## src/rtl/wb_pkg.sv

```systemverilog
// -----------------------------------------------------------------------------
// wb_pkg
// Shared constants and types for the write-back arbiter slice.
//   ADDR_W     : register-file address width
//   DATA_W     : register-file data width
//   ZERO_REG   : hardwired-zero register; writes to it are accepted and dropped
//   wb_entry_t : one queued write, {addr, data}
//   prio_t     : round-robin priority holder (which requester wins a tie)
// -----------------------------------------------------------------------------
package wb_pkg;

  localparam int ADDR_W = 5;
  localparam int DATA_W = 32;
  localparam logic [ADDR_W-1:0] ZERO_REG = 5'd31;

  typedef struct packed {
    logic [ADDR_W-1:0] addr;
    logic [DATA_W-1:0] data;
  } wb_entry_t;

  typedef enum logic {
    PRIO_REQ0 = 1'b0,
    PRIO_REQ1 = 1'b1
  } prio_t;

endpackage

```

## src/rtl/wb_fifo.sv

```systemverilog
// -----------------------------------------------------------------------------
// wb_fifo
// Circular write queue of wb_entry_t, DEPTH entries (power of two, >= 2).
// Push and pop may happen on the same edge; pointers wrap modulo DEPTH.
// Optional feature macro: WB_SCOREBOARD_EN exposes per-entry valid/address
// so the parent can build a pending-register mask.
// Ports:
//   clk, rst        : clock, asynchronous active-high reset
//   i_push          : write i_push_entry at the tail this edge (never when full)
//   i_pop           : drop the head this edge (never when empty)
//   o_full, o_empty : occupancy flags (registered state)
//   o_count         : occupancy, $clog2(DEPTH)+1 bits
//   o_head          : entry at the head of the queue
//   o_entry_valid   : (WB_SCOREBOARD_EN) slot i holds a live entry
//   o_entry_addr    : (WB_SCOREBOARD_EN) address field of slot i
// -----------------------------------------------------------------------------
module wb_fifo
  import wb_pkg::*;
#(
  parameter int DEPTH = 4
) (
  input  logic                              clk,
  input  logic                              rst,
  input  logic                              i_push,
  input  wb_entry_t                         i_push_entry,
  input  logic                              i_pop,
  output logic                              o_full,
  output logic                              o_empty,
  output logic [$clog2(DEPTH):0]            o_count,
  output wb_entry_t                         o_head
`ifdef WB_SCOREBOARD_EN
  ,
  output logic [DEPTH-1:0]                  o_entry_valid,
  output logic [DEPTH-1:0][ADDR_W-1:0]      o_entry_addr
`endif
);

  localparam int AW = $clog2(DEPTH);
  localparam int CW = AW + 1;
  localparam logic [AW-1:0] PTR_ONE = AW'(1);
  localparam logic [CW-1:0] CNT_ONE = CW'(1);
  localparam logic [CW-1:0] CNT_FULL = CW'(DEPTH);

  wb_entry_t       r_mem [DEPTH];
  logic [AW-1:0]   r_wr_ptr;
  logic [AW-1:0]   r_rd_ptr;
  logic [CW-1:0]   r_count;

  // Storage array; contents need no reset because occupancy gates every use.
  always_ff @(posedge clk) begin
    if (i_push) begin
      r_mem[r_wr_ptr] <= i_push_entry;
    end
  end

  // Pointer and occupancy bookkeeping.
  always_ff @(posedge clk or posedge rst) begin
    if (rst) begin
      r_wr_ptr <= {AW{1'b0}};
      r_rd_ptr <= {AW{1'b0}};
      r_count  <= {CW{1'b0}};
    end else begin
      if (i_push) begin
        r_wr_ptr <= r_wr_ptr + PTR_ONE;
      end
      if (i_pop) begin
        r_rd_ptr <= r_rd_ptr + PTR_ONE;
      end
      case ({i_push, i_pop})
        2'b10:   r_count <= r_count + CNT_ONE;
        2'b01:   r_count <= r_count - CNT_ONE;
        default: r_count <= r_count;
      endcase
    end
  end

  assign o_full  = (r_count == CNT_FULL);
  assign o_empty = (r_count == {CW{1'b0}});
  assign o_count = r_count;
  assign o_head  = r_mem[r_rd_ptr];

`ifdef WB_SCOREBOARD_EN
  logic [AW-1:0] w_offset;

  // A slot is live when its distance from the read pointer is below the count.
  always_comb begin
    w_offset      = {AW{1'b0}};
    o_entry_valid = {DEPTH{1'b0}};
    o_entry_addr  = '0;
    for (int i = 0; i < DEPTH; i++) begin
      w_offset         = AW'(i) - r_rd_ptr;
      o_entry_valid[i] = ({1'b0, w_offset} < r_count);
      o_entry_addr[i]  = r_mem[i].addr;
    end
  end
`endif

endmodule

```

## src/rtl/wb_arbiter.sv

```systemverilog
// -----------------------------------------------------------------------------
// wb_arbiter
// Two-requester round-robin write-back arbiter feeding a register file through
// a DEPTH-entry queue (wb_fifo). One write accepted per cycle; writes to the
// hardwired-zero register are accepted and dropped. The queue head is popped
// into registered rf_* outputs whenever the queue is non-empty and stall is low.
// Optional feature macro: WB_SCOREBOARD_EN adds the 'pending' output.
// Ports:
//   clk, rst                 : clock, asynchronous active-high reset
//   reqN_valid/addr/data     : write request from requester N (N = 0, 1)
//   reqN_ready               : request N accepted this cycle (combinational)
//   stall                    : hold the drain this cycle
//   rf_W, rf_DA, rf_D        : registered register-file write port
//   q_count                  : queue occupancy
//   pending                  : (WB_SCOREBOARD_EN) bit i = write to Ri in flight
// -----------------------------------------------------------------------------
module wb_arbiter
  import wb_pkg::*;
#(
  parameter int DEPTH = 4
) (
  input  logic                   clk,
  input  logic                   rst,
  input  logic                   req0_valid,
  input  logic                   req1_valid,
  output logic                   req0_ready,
  output logic                   req1_ready,
  input  logic [ADDR_W-1:0]      req0_addr,
  input  logic [ADDR_W-1:0]      req1_addr,
  input  logic [DATA_W-1:0]      req0_data,
  input  logic [DATA_W-1:0]      req1_data,
  input  logic                   stall,
  output logic                   rf_W,
  output logic [ADDR_W-1:0]      rf_DA,
  output logic [DATA_W-1:0]      rf_D,
  output logic [$clog2(DEPTH):0] q_count
`ifdef WB_SCOREBOARD_EN
  ,
  output logic [31:0]            pending
`endif
);

  prio_t             r_prio;
  logic              r_rf_w;
  logic [ADDR_W-1:0] r_rf_da;
  logic [DATA_W-1:0] r_rf_d;

  logic              w_grant0;
  logic              w_grant1;
  logic              w_push;
  logic              w_pop;
  wb_entry_t         w_push_entry;
  logic              w_full;
  logic              w_empty;
  wb_entry_t         w_head;

`ifdef WB_SCOREBOARD_EN
  logic [DEPTH-1:0]             w_entry_valid;
  logic [DEPTH-1:0][ADDR_W-1:0] w_entry_addr;
  logic [31:0]                  w_pending;
`endif

  // Grant selection. Ready looks only at registered fullness, so a pop on the
  // same edge never opens a slot early.
  always_comb begin
    w_grant0           = 1'b0;
    w_grant1           = 1'b0;
    w_push_entry.addr  = req0_addr;
    w_push_entry.data  = req0_data;
    if (!w_full) begin
      w_grant0 = req0_valid && (!req1_valid || (r_prio == PRIO_REQ0));
      w_grant1 = req1_valid && (!req0_valid || (r_prio == PRIO_REQ1));
    end else begin
      w_grant0 = 1'b0;
      w_grant1 = 1'b0;
    end
    if (w_grant1) begin
      w_push_entry.addr = req1_addr;
      w_push_entry.data = req1_data;
    end else begin
      w_push_entry.addr = req0_addr;
      w_push_entry.data = req0_data;
    end
  end

  // Writes to the zero register complete the handshake but never enter the queue.
  assign w_push     = (w_grant0 || w_grant1) && (w_push_entry.addr != ZERO_REG);
  assign w_pop      = !w_empty && !stall;
  assign req0_ready = w_grant0;
  assign req1_ready = w_grant1;

  // Round-robin: after a transfer, the loser of that transfer gets priority.
  always_ff @(posedge clk or posedge rst) begin
    if (rst) begin
      r_prio <= PRIO_REQ0;
    end else if (w_grant0) begin
      r_prio <= PRIO_REQ1;
    end else if (w_grant1) begin
      r_prio <= PRIO_REQ0;
    end else begin
      r_prio <= r_prio;
    end
  end

  // Register-file output stage; address and data hold when nothing is popped.
  always_ff @(posedge clk or posedge rst) begin
    if (rst) begin
      r_rf_w  <= 1'b0;
      r_rf_da <= {ADDR_W{1'b0}};
      r_rf_d  <= {DATA_W{1'b0}};
    end else if (w_pop) begin
      r_rf_w  <= 1'b1;
      r_rf_da <= w_head.addr;
      r_rf_d  <= w_head.data;
    end else begin
      r_rf_w  <= 1'b0;
    end
  end

  assign rf_W  = r_rf_w;
  assign rf_DA = r_rf_da;
  assign rf_D  = r_rf_d;

  wb_fifo #(
    .DEPTH(DEPTH)
  ) u_fifo (
    .clk          (clk),
    .rst          (rst),
    .i_push       (w_push),
    .i_push_entry (w_push_entry),
    .i_pop        (w_pop),
    .o_full       (w_full),
    .o_empty      (w_empty),
    .o_count      (q_count),
    .o_head       (w_head)
`ifdef WB_SCOREBOARD_EN
    ,
    .o_entry_valid(w_entry_valid),
    .o_entry_addr (w_entry_addr)
`endif
  );

`ifdef WB_SCOREBOARD_EN
  // Pending mask: every queued destination plus the one being written now.
  always_comb begin
    w_pending = 32'd0;
    for (int i = 0; i < DEPTH; i++) begin
      w_pending = w_pending | (w_entry_valid[i] ? (32'd1 << w_entry_addr[i]) : 32'd0);
    end
    w_pending = w_pending | (r_rf_w ? (32'd1 << r_rf_da) : 32'd0);
    w_pending[ZERO_REG] = 1'b0;
  end

  assign pending = w_pending;
`endif

endmodule

```

## config.mk

```make
export PLATFORM = asap7
export DESIGN_NAME = wb_arbiter
export DESIGN_NICKNAME = d
export VERILOG_FILES = /design/src/rtl/wb_pkg.sv /design/src/rtl/wb_fifo.sv /design/src/rtl/wb_arbiter.sv
export SDC_FILE = /design/constraint.sdc
export NUM_CORES = 1
export LEC_CHECK = 0
export ABC_CLOCK_PERIOD_IN_PS = 440
export BUFFER_PORTS_ARGS = -buffer_cell BUFx2_ASAP7_75t_R
export CORE_ASPECT_RATIO = 0.6
export CORE_MARGIN = 1
export CORE_UTILIZATION = 45
export CORNER = TC
export DETAILED_ROUTE_END_ITERATION = 12
export HOLD_SLACK_MARGIN = 6.0
export PLACE_DENSITY = 0.71
export SLEW_MARGIN = 20
export SYNTH_ARGS = -nofsm -noshare
export SYNTH_HDL_FRONTEND = slang
export SYNTH_SLANG_ARGS = --single-unit
```

## constraint.sdc

```tcl
# times in ps, capacitances in fF
create_clock -name clk -period 440 [get_ports clk]
set_input_delay 88 -clock clk [delete_from_list [all_inputs] [get_ports clk]]
set_output_delay 88 -clock clk [all_outputs]
set_load 5 [all_outputs]
```

; Word-level counts from Yosys, hierarchy flattened
; Memories as Yosys holds them, arrays and structs flattened. A register that Yosys moved wholly into a read port is not among the register bits.
; Cells that the tools add are included.
[word_totals]
register_bits = 9
latchBits = 0
ramBits = 148
rom_bits = 0
output_inout_bits = 43
wordCells = 38
memories = 1
[classes]
add_sub_neg = 4
n_mul = 0
div = 0
order_cmp = 0
eq_ne = 4
shifts = 0
n_mux = 9
n_bitwise = 1
n_reduce_logical = 14
[memory_table]
columns = memory, words, word_bits, rd, rd_ports_with_merged_regs, wr, line
row1 = u_fifo.r_mem, 4, 37, 1, 1, 1, wb_fifo.sv:44  ; wb_entry_t r_mem [DEPTH];
[op_table]
columns = cell, n
row1 = two-way mux 37 bit, 1
row2 = two-way mux 1 bit, 7
row3 = case mux 3 bit (2 select lines), 1
row4 = "inequality test 5 bit, second input constant", 1
row5 = "adder 2 x 1 -> 2 bit, second input constant", 2
row6 = logical AND 1 bit, 4
row7 = zero test 1 bit, 4
row8 = nonzero test 2 bit, 2
row9 = "adder 3 x 1 -> 3 bit, second input constant", 1
row10 = "== test 3 bit, second input constant", 1
row11 = zero test 3 bit, 1
row12 = logical OR 1 bit, 3
row13 = "subtractor 3 x 1 -> 3 bit, second input constant", 1
row14 = "== test 2 x 1 -> 1 bit, second input constant", 1
row15 = "== test 2 bit, second input constant", 1
row16 = inverter 1 bit, 1

; Depth between registers and ports, before layout
; Gate-level depths: netlist of run 1.
[depth]
word_depth = 9
depth_mapped = 10

; Modules after synthesis
; A second synthesis of run 1 with hierarchy kept.
[hier_totals]
hier_cells = 1029
hier_area_um2 = 137.825
[modules_own_cells]
columns = mod, instances, cells_per_inst, area_per_inst_um2, seq_area_each_um2
row1 = wb_fifo, 1, 763, 103.664, 45.810
row2 = wb_arbiter, 1, 266, 34.161, 14.784

; Worst setup path after synthesis of run 1
; OpenSTA, ideal clock, no wires.
[synth_path]
path_type = register -> register
from = register u_fifo.r_count[2], in the netlist u_fifo.o_count[2]
to = memory u_fifo.r_mem[2][3] in the netlist's numbering
arrival_ps = 321.4
slack_ps = 100.3
stages_incl_launch_ff = 10
n_path_buf = 2
cell_sequence = DFFASRHQNx1 -> INVx2 -> AO221x1 -> INVx1 -> AND3x2 -> OR5x1 -> BUFx3 -> BUFx6f -> NAND2x1 -> OA21x2
[synth_via]
elab_chain_len = 7
[synth_lines]
columns = element, line
row1 = from (decl), wb_fifo.sv:47  ; logic [CW-1:0] r_count;
row2 = from (signal assigned), wb_fifo.sv:61  ; r_count <= {CW{1'b0}};
row3 = from (signal assigned), wb_fifo.sv:70  ; 2'b10: r_count <= r_count + CNT_ONE;
row4 = from (signal assigned), wb_fifo.sv:71  ; 2'b01: r_count <= r_count - CNT_ONE;
row5 = == test 3 bit (*), wb_fifo.sv:77  ; assign o_full = (r_count == CNT_FULL);
row6 = two-way mux 1 bit, wb_arbiter.sv:70  ; if (!w_full) begin
row7 = two-way mux 37 bit, wb_arbiter.sv:77  ; if (w_grant1) begin
row8 = inequality test 5 bit, wb_arbiter.sv:87  ; assign w_push = (w_grant0 || w_grant1) && (w_push_entry.addr != ZERO_REG);
row9 = logical AND 1 bit, wb_arbiter.sv:87
row10 = two-way mux 1 bit, wb_fifo.sv:51  ; if (i_push) begin
row11 = two-way mux 1 bit (not written as such), wb_fifo.sv:52  ; r_mem[r_wr_ptr] <= i_push_entry;
row12 = to (decl), wb_fifo.sv:44
; Mark *: on every way between the ends. The rest lies on a longest branch, timed or not.

; Worst setup path after layout of run 1
[layout_path]
from = register u_fifo.r_count[1], in the netlist u_fifo.o_count[1]
to = output req1_ready
[layout_via]
elab_chain_len = 2
[layout_lines]
columns = element, line
row1 = == test 3 bit, wb_fifo.sv:77
row2 = two-way mux 1 bit, wb_arbiter.sv:70
row3 = to (decl), wb_arbiter.sv:27  ; output logic req1_ready,
; Every way passes these cells.

==> results_dict.tcl, run 1 <==
set metrics [dict create \
    irDropWorstVdd_v 0.006350 \
    firstDrtPassIters 4 \
    gp_congestion 0.5340 \
    nFillCells 1475 \
    status "complete, no violations" \
    grt_overflow 0 \
    finalHoldViolCount 0 \
    hold_path_class "in2async" \
    viasPerCell 7.464 \
    numPortBuffers 121 \
    finalSetupViolCount 0 \
    vias 9084 \
    synth-seq-cells 194 \
    clk_latency_ps 79 \
    cp.arrival_ps 330 \
    cts.sinks 194 \
    diodes 0 \
    syn_area_sq_um 132.1 \
    fin_setup_tns_ps 0 \
    path_clk_slew_ps 14 \
    wl_per_cell_microns 2.205 \
    multi_input_area_sq_um 62.15 \
    yosysSeqAreaShare_pct 45.89 \
    path_class "reg2out" \
    powerDensity_nw_per_um2 21460 \
    yosysUniqueCellTypes 27 \
    seqCellArea_sq_um 60.59 \
    die-area_sq_um 368.2 \
    p_leak_nw 119.1 \
    detail_route.iter0.violations 154 \
    core-area_sq_um 286.2 \
    die_y_microns 15.27 \
    remaining_drc_errors 0 \
    wl_m3_mm 1.145 \
    fin_crit_sh_pct 95.02 \
    wl_mm 2.684 \
    dp_hpwl_mm 1.707 \
    finalMaxSlewViolations 0 \
    cts-buffers-inserted 17 \
    required_ps 352 \
    area_delta_synth_final_pct 13.76 \
    yosys_warnings 1 \
    fmax_mhz 2392 \
    cap_viol_max_count 0 \
    total_power_w 0.003223 \
    grt_max_degree 68 \
    m4_length_microns 254 \
    start_util_pct 46.13 \
    fin_skew_ps 7.206 \
    grtUsageTotal_pct 9.040 \
    worst_slack_ps 21.92 \
    m2Wirelength_mm 1.211 \
    rsz0062_at_grt "false" \
    clock_path_buffers 2 \
    syn_area_per_cell_sq_um 0.1360 \
    reg2reg_depth 7 \
    tritoncts "built" \
    worstSetupStartpoint "u_fifo.o_count[1]$_DFFE_PP0P_" \
    grt_pass1_wl_mm 4.256 \
    period_minus_slack_ps 418.1 \
    worstPathMaxFanout 38 \
    worstSetupStartpointType "flop" \
    cts-root-buf "BUFx8" \
    tightest_slew_ps 193.5 \
    ant_nets 0 \
    max_slew_margin_pct 39.52 \
    dp_slack_ps 55.34 \
    fin_nets 1187 \
    r2r_start "u_fifo.o_count[1]$_DFFE_PP0P_" \
    placementRows 48 \
    cts-htree-levels 4 \
    rr_endpoint "u_fifo.r_mem[3][31]$_DFFE_PP_" \
    cp-endpoint "req1_ready" \
    end_kind "output port" \
    r2r_slack_ps 56 \
    syn_inst 971 \
    die_x_microns 24.12 \
    grt_pass1_vias 8236 \
    drive_gt1_share_pct 39.52 \
    io-pin-count 122 \
]
## routing by layer
metal / vias up / GRT usage [%] / part of all wire, %
M1: 3452 / - / -
M5: 0 / 2.015 / 2.7
M3: 506 / 15.95 / 43
M2: 5037 / 23.53 / 45
M4: 89 / 2.841 / 9.5
M7: - / 0 / 0
M6: 0 / 0 / 0
## synthesized netlist by cell type (all sizes together)
master	instances	area share, %
DFFASRHQN	46	13
AO22	1	0.099
XNOR2	6	0.73
AOI21	29	2.6
OR5	5	0.44
OR3	18	1.2
OA21	156	12
AO21	57	3.8
TIEHI	1	0.033
AND3	3	0.21
BUF	73	4.8
DFFHQN	148	33
NOR2	1	0.066
OA31	1	0.17
AND2	78	5.2
AND4	23	1.8
NAND2	209	14
AO221	22	2.4
OA211	18	1.6
OAI21	9	0.79
NOR3	1	0.12
INV	66	2.2
## logic make-up (layout without fill, tap and decap cells)
logic type / Yosys count / count (layout) / share of synthesized area (%)
other cells: 1 / 46 / 0.03312
xor+xnor: 6 / 6 / 0.7287
flops: 194 / 194 / 45.89
simple gates: 338 / 338 / 22.87
compound gates: 293 / 293 / 23.47
buf+inv: 139 / 244 / 7.011
## critical path: stages, from the launching register on
cell and delay, ps:
DFFASRHQNx1 71, AND2x4 30, AO221x1 39, INVx2 12, BUFx4 51, BUFx2 43
## power by group
part | internal (W) | total (W) | switching, W
Clock | 0.000365 | 0.000576 | 0.000211
Combinational | 0.000713 | 0.00145 | 0.000734
Sequential | 0.00101 | 0.00120 | 0.000188
Total | 0.00209 | 0.00322 | 0.00113
## worst min path at each step
stage / from / endpoint / slack, ps / cells after the start
after detailed placement: u_fifo.r_mem[0][30]$_DFFE_PP_ / u_fifo.r_mem[0][30]$_DFFE_PP_ / 64 / 2
after floorplan: u_fifo.r_mem[0][12]$_DFFE_PP_ / u_fifo.r_mem[0][12]$_DFFE_PP_ / 63 / 2
after global placement: u_fifo.r_mem[1][1]$_DFFE_PP_ / u_fifo.r_mem[1][1]$_DFFE_PP_ / 64 / 2
final: rst / rf_D[22]$_DFFE_PP0P_ / 29 / 2
after CTS: stall / u_fifo.o_count[2]$_DFFE_PP0P_ / 54 / 3
after global routing: rst / rf_D[22]$_DFFE_PP0P_ / 26 / 2
## sequential cells by signal, indices dropped and copies added, names as in the netlist
signal           count
u_fifo.r_wr_ptr      2
u_fifo.r_rd_ptr      2
rf_W                 1
u_fifo.r_mem       148
u_fifo.o_count       3
r_prio               1
rf_DA                5
rf_D                32
## layout make-up
| type | count | area share, % |
|---|---|---|
| inverters | 66 | 1.980 |
| clock inverters | 3 | 0.1650 |
| tie cells | 46 | 1.339 |
| multi-input cells | 637 | 41.38 |
| flip-flops and latches | 194 | 40.34 |
| well taps | 96 | 1.864 |
| repair buffers | 146 | 7.842 |
| clock buffers | 29 | 5.096 |
## placed cells by master, fill, tap and decap left out, types with 3 or more instances in the layout
cell / Yosys / final
INVx1: 65 / 61
AOI21x1: 29 / 29
AND2x2: 77 / 77
OR3x1: 18 / 18
DFFHQNx1: 148 / 148
BUFx10: 0 / 5
AO221x1: 22 / 22
OA211x2: 18 / 18
TIEHIx1: 1 / 46
INVx2: 1 / 4
AND4x1: 23 / 23
NAND2x1: 209 / 209
AO21x1: 57 / 57
OA21x2: 156 / 156
BUFx2: 50 / 122
BUFx4f: 0 / 5
BUFx16f: 0 / 16
BUFx6f: 12 / 8
BUFx3: 11 / 14
DFFASRHQNx1: 46 / 46
OAI21x1: 9 / 9
XNOR2x2: 6 / 6
INVx3: 0 / 3
OR5x1: 5 / 5
## metrics by stage
step	area [sq um]	utilization (%)	hold slack (ps)	std cells
detailed placement	141.7	49.49	64.02	1181
floorplan	134.0	-	62.92	1016
finish	150.2	52.48	28.54	1217
global route	150.2	52.48	26.26	1217
CTS	149.6	52.25	54.26	1213
global placement	141.7	49.49	64.18	1181
## repair_timing
item | in CTS | in global routing
gates resized for setup | 0 | 1
hold buffers | 0 | 0
setup buffers | 0 | 2
endpoints found under the setup margin | 0 | 1
Note: power is estimated with default switching activity, not from simulation.
==> run 2, diff against run 1 <==
- BUFFER_PORTS_ARGS: -buffer_cell BUFx2_ASAP7_75t_R -> -buffer_cell BUFx4_ASAP7_75t_R
==> run 2 against run 1 <==
Non-clock buffer count down 5. Clock power is 2% higher. Clock skew down 0.51 ps. Global-route usage down 0.27 points. Sequential power is essentially flat.
==> results_dict.tcl, run 2 (synthesis results as in run 1) <==
set metrics [dict create \
    status "complete, no violations" \
    firstDrtPassIters 4 \
    fmax_mhz 2358 \
    dp_slack_ps 41.57 \
    largest_reg_flops 148 \
    p_leak_nw 124.8 \
    period_minus_slack_ps 424.0 \
    die_x_microns 24.12 \
    detail_route.iter0.violations 159 \
    cts-root-buf "BUFx8" \
    grt_pass1_wl_mm 4.114 \
    vias 8893 \
    instances_no_fill 1212 \
    wl_mm 2.638 \
    fin_nets 1182 \
    end_kind "output port" \
    finalSetupViolCount 0 \
    r2r_slack_ps 52 \
    finalMaxSlewViolations 0 \
    irDropWorstVdd_v 0.005926 \
    cts-buffers-inserted 17 \
    io-pin-count 122 \
    required_ps 352 \
    worstHoldPathCells 3 \
    tritoncts "built" \
    grt_max_degree 68 \
    path_clk_slew_ps 13 \
    rsz0062_at_grt "false" \
    cp.arrival_ps 336 \
    fin_setup_tns_ps 0 \
    grt_overflow 0 \
    min_from "stall" \
    drive_gt1_share_pct 39.25 \
    final_cell_mix "NAND2x1 (209), OA21x2 (156), DFFHQNx1 (148)" \
    grtUsageTotal_pct 8.773 \
    tightest_slew_ps 237.1 \
    remaining_drc_errors 0 \
    final_common_cell "NAND2x1" \
    regMostFlops "u_fifo.r_mem" \
    worstPathMaxFanout 38 \
    diodes 0 \
    powerDensity_nw_per_um2 21320 \
    fin_crit_sh_pct 96.37 \
    hold_buffers 0 \
    cap_viol_max_count 0 \
    post_dp_cell_area_sq_um 144.8 \
    whs_ps 62.92 \
    clk_latency_ps 79 \
    finalHoldViolCount 0 \
    core-area_sq_um 286.2 \
    holdPathEnd "u_fifo.o_count[2]$_DFFE_PP0P_" \
    fin_skew_ps 6.691 \
    placementRows 48 \
    worst_slack_ps 15.96 \
    dp_hpwl_mm 1.682 \
    cts.sinks 194 \
    worstSetupStartpointType "flop" \
    area_delta_synth_final_pct 16.22 \
    max_slew_margin_pct 25.92 \
    gp_congestion 0.5473 \
    ant_nets 0 \
    numPortBuffers 121 \
    hold_path_class "in2reg" \
    clock_path_buffers 2 \
    start_util_pct 46.13 \
    die_y_microns 15.27 \
    r2r_start "u_fifo.o_count[1]$_DFFE_PP0P_" \
    rr_endpoint "u_fifo.r_mem[0][16]$_DFFE_PP_" \
    die-area_sq_um 368.2 \
    dp_cells 1177 \
    fin_area_sq_um 153.5 \
    reg2reg_depth 7 \
    viasPerCell 7.337 \
    grt_pass1_vias 7898 \
    wl_per_cell_microns 2.177 \
    path_class "reg2out" \
    cts-htree-levels 4 \
]
## run 2: cell count changes in the layout (fill, tap and decap cells not counted), moves of 2 or more
cell / delta
BUFx4: +121
BUFx2: -121
INVx6: +2
BUFx10: -2
BUFx4f: -2
BUFx6f: -2
BUFx3: -2
## run 2: cell type report
class,instances,area (sq um)
timing repair buffer,141,14.58
sequential,194,60.59
fill,1408,132.8
clock inverter,5,0.7290
inverter,66,2.974
clock buffer,27,7.625
multi-input combinational,637,62.15
tap,96,2.799
tie,46,2.012
## run 2: how the worst max path moves through the flow
stage | from | end | slack [ps] | cells after the start
floorplan | u_fifo.o_count[2]$_DFFE_PP0P_ | u_fifo.r_mem[2][3]$_DFFE_PP_ | 100 | 9
detailed placement | req1_valid | u_fifo.r_mem[0][13]$_DFFE_PP_ | 42 | 8
finish | u_fifo.o_count[1]$_DFFE_PP0P_ | req1_ready | 16 | 5
CTS | u_fifo.o_count[1]$_DFFE_PP0P_ | req1_ready | 2 | 5
global route | u_fifo.o_count[1]$_DFFE_PP0P_ | req1_ready | 3 | 5
global placement | req1_valid | u_fifo.r_mem[0][13]$_DFFE_PP_ | 46 | 8
## run 2: report_power, final
part,internal (W),total (W),switching (W)
clock,0.000373,0.000589,0.000216
combinational,0.000751,0.00148,0.000733
sequential,0.00101,0.00120,0.000186
total,0.00214,0.00327,0.00113
## run 2: worst max-delay path, cell delays in order (launching register included)
cell and delay, ps:
DFFASRHQNx1 73, AND2x4 30, AO221x1 39, INVx2 12
BUFx4 51, BUFx4 48
## run 2: metrics by stage
step           power [W]  utilization [%]
2_1_floorplan   0.002492                -
3_3_place_gp    0.002676            50.60
3_5_place_dp    0.002689            50.60
4_1_cts         0.003277            53.56
5_1_grt         0.003379            53.62
6_report        0.003271            53.62
## run 2: what timing repair did
action / in CTS / in global routing
endpoints found under the setup margin: 1 / 1
setup buffers: 1 / 2
resized for setup: 1 / 0
pin swaps: 0 / 0
## run 2: per-layer routing
metal | track usage, % | wire length (microns) | vias up | share of wire (%)
M2 | 23.49 | 1220 | 4911 | 46
M4 | 2.401 | 225 | 91 | 8.5
M3 | 15.12 | 1119 | 449 | 42
M1 | - | - | 3442 | -
M7 | 0 | 0 | - | 0
M6 | 0 | 0 | 0 | 0
M5 | 2.106 | 74 | 0 | 2.8
==> run 3, diff against run 2 <==
- BUFFER_PORTS_ARGS: -buffer_cell BUFx4_ASAP7_75t_R -> -buffer_cell BUFx2_ASAP7_75t_R
- REMOVE_ABC_BUFFERS: default -> 1
==> run 3 against run 2 <==
Via count up 0.34%. Clock-buffer cell count down 2. Total power down 3.7%. Critical path type unchanged. Largest power group unchanged. Cell area down 3.1%.
==> results_dict.tcl, run 3 (synthesis results as in run 1) <==
set metrics [dict create \
    regMostFlops "u_fifo.r_mem" \
    period_minus_slack_ps 418.4 \
    dp_cells 1180 \
    cp.arrival_ps 330 \
    p_comb_share_pct 45.8 \
    final_cell_mix "NAND2x1 (209), OA21x2 (156), DFFHQNx1 (148)" \
    clockPowerShare_pct 16.1 \
    detail_route.iter0.violations 210 \
    diodes 0 \
    rsz0062_at_grt "false" \
    p_switching_w 0.001123 \
    die_y_microns 15.27 \
    fmax_mhz 2390 \
    start_util_pct 46.13 \
    grt_overflow 0 \
    worstPathMaxFanout 38 \
    p_int_w 0.002027 \
    required_ps 352 \
    fin_setup_tns_ps 0 \
    p_leak_nw 116.6 \
    clk_latency_ps 81 \
    cts-htree-levels 4 \
    cap_viol_max_count 0 \
    wl_mm 2.614 \
    nFillCells 1522 \
    tightest_slew_ps 223.3 \
    ant_nets 0 \
    fin_crit_sh_pct 95.10 \
    core-area_sq_um 286.2 \
    gp_congestion 0.5262 \
    die-area_sq_um 368.2 \
    remaining_drc_errors 0 \
    tritoncts "built" \
    wl_per_cell_microns 2.151 \
    cts-buffers-inserted 17 \
    max_slew_margin_pct 30.21 \
    placementRows 48 \
    finalHoldViolCount 0 \
    finalSetupViolCount 0 \
    clock_path_buffers 2 \
    drive_gt1_share_pct 39.41 \
    area_delta_synth_final_pct 12.62 \
    fin_skew_ps 8.160 \
    hold_path_class "in2reg" \
    instances_no_fill 1215 \
    final_common_cell "NAND2x1" \
    io-pin-count 122 \
    whs_ps 55.78 \
    worstSetupStartpointType "flop" \
    grt_pass1_vias 8080 \
    fin_nets 1185 \
    powerDensity_nw_per_um2 21180 \
    largest_reg_flops 148 \
    dp_hpwl_mm 1.691 \
    irDropWorstVdd_v 0.008714 \
    status "complete, no violations" \
    die_x_microns 24.12 \
    vias 8923 \
    p_seq_share_pct 38.1 \
    path_class "reg2out" \
    path_clk_slew_ps 14 \
    grt_pass1_wl_mm 4.107 \
    cts-root-buf "BUFx8" \
    switching_share_pct 35.65 \
    seqCellArea_sq_um 60.59 \
    grtUsageTotal_pct 8.777 \
    multi_input_area_sq_um 62.15 \
    firstDrtPassIters 4 \
    numPortBuffers 121 \
    end_kind "output port" \
    finalMaxSlewViolations 0 \
    viasPerCell 7.344 \
    cts.sinks 194 \
    grt_max_degree 76 \
]
[run 3: changes by cell type in the layout (fill, tap and decap cells not counted), moves of 2 or more]
cell    before  now
BUFx2        1  123
INVx3        2    7
BUFx3       12   15
BUFx6f       6    8
BUFx24       3    0
BUFx4      122    0
[run 3: layout make-up]
type	count	area share, %
tap	96	1.882
clock inverter	7	0.3725
inverter	66	2.000
sequential	194	40.75
tie	46	1.353
clock buffer	25	4.225
timing repair buffer	144	7.627
multi-input combinational	637	41.79
[run 3: power by group through the flow]
stage	sequential (W)	combinational [W]	clock, W
2_1_floorplan	0.00124	0.00121	0
3_3_place_gp	0.00122	0.00142	0
3_5_place_dp	0.00122	0.00143	0
4_1_cts	0.00120	0.00144	0.000511
5_1_grt	0.00122	0.00152	0.000528
6_report	0.00120	0.00144	0.000509
[run 3: path summary, 6_finish.rpt]
| path | from | endpoint | slack (ps) | cells after the start |
|---|---|---|---|---|
| worst max register to register | u_fifo.o_count[1]$_DFFE_PP0P_ | u_fifo.r_mem[2][19]$_DFFE_PP_ | 49 | 7 |
| worst min register to register | u_fifo.r_mem[0][30]$_DFFE_PP_ | u_fifo.r_mem[0][30]$_DFFE_PP_ | 64 | 2 |
| worst min-delay path | stall | u_fifo.o_count[2]$_DFFE_PP0P_ | 56 | 3 |
| max in group asynchronous | rst | rf_DA[4]$_DFFE_PP0P_ | 329 | 2 |
| min in group asynchronous | rst | rf_D[23]$_DFFE_PP0P_ | 60 | 2 |
| worst max-delay path | u_fifo.o_count[1]$_DFFE_PP0P_ | req1_ready | 22 | 5 |
[run 3: through the flow]
| stage | util, % | total power (W) | setup WS, ps | area, sq um |
|---|---|---|---|---|
| floorplan | - | 0.002449 | -354.4 | 127.7 |
| CTS | 51.89 | 0.003157 | 4.087 | 148.5 |
| global route | 51.96 | 0.003260 | 3.079 | 148.7 |
| detailed placement | 49.46 | 0.002650 | 48.86 | 141.6 |
| finish | 51.96 | 0.003150 | 21.58 | 148.7 |
| global placement | 49.46 | 0.002638 | 51.11 | 141.6 |
[run 3: repair_timing]
item	CTS	global route
resized for setup	3	1
setup buffers	1	2
endpoints found under the setup margin	1	1
hold buffers	0	0
[run 3: routing by layer]
metal	up-vias	routed length (microns)	GRT usage (%)
M1	3448	-	-
M6	0	0	0
M5	0	81	2.548
M7	-	0	0
M4	94	203	2.390
M2	4919	1194	22.85
M3	462	1135	15.34
[run 3: worst max-delay path, cell delays in order, from the launching register on]
cell,delay [ps]
DFFASRHQNx1,74
AND2x4,30
AO221x1,42
INVx2,14
BUFx5,36
BUFx3,38
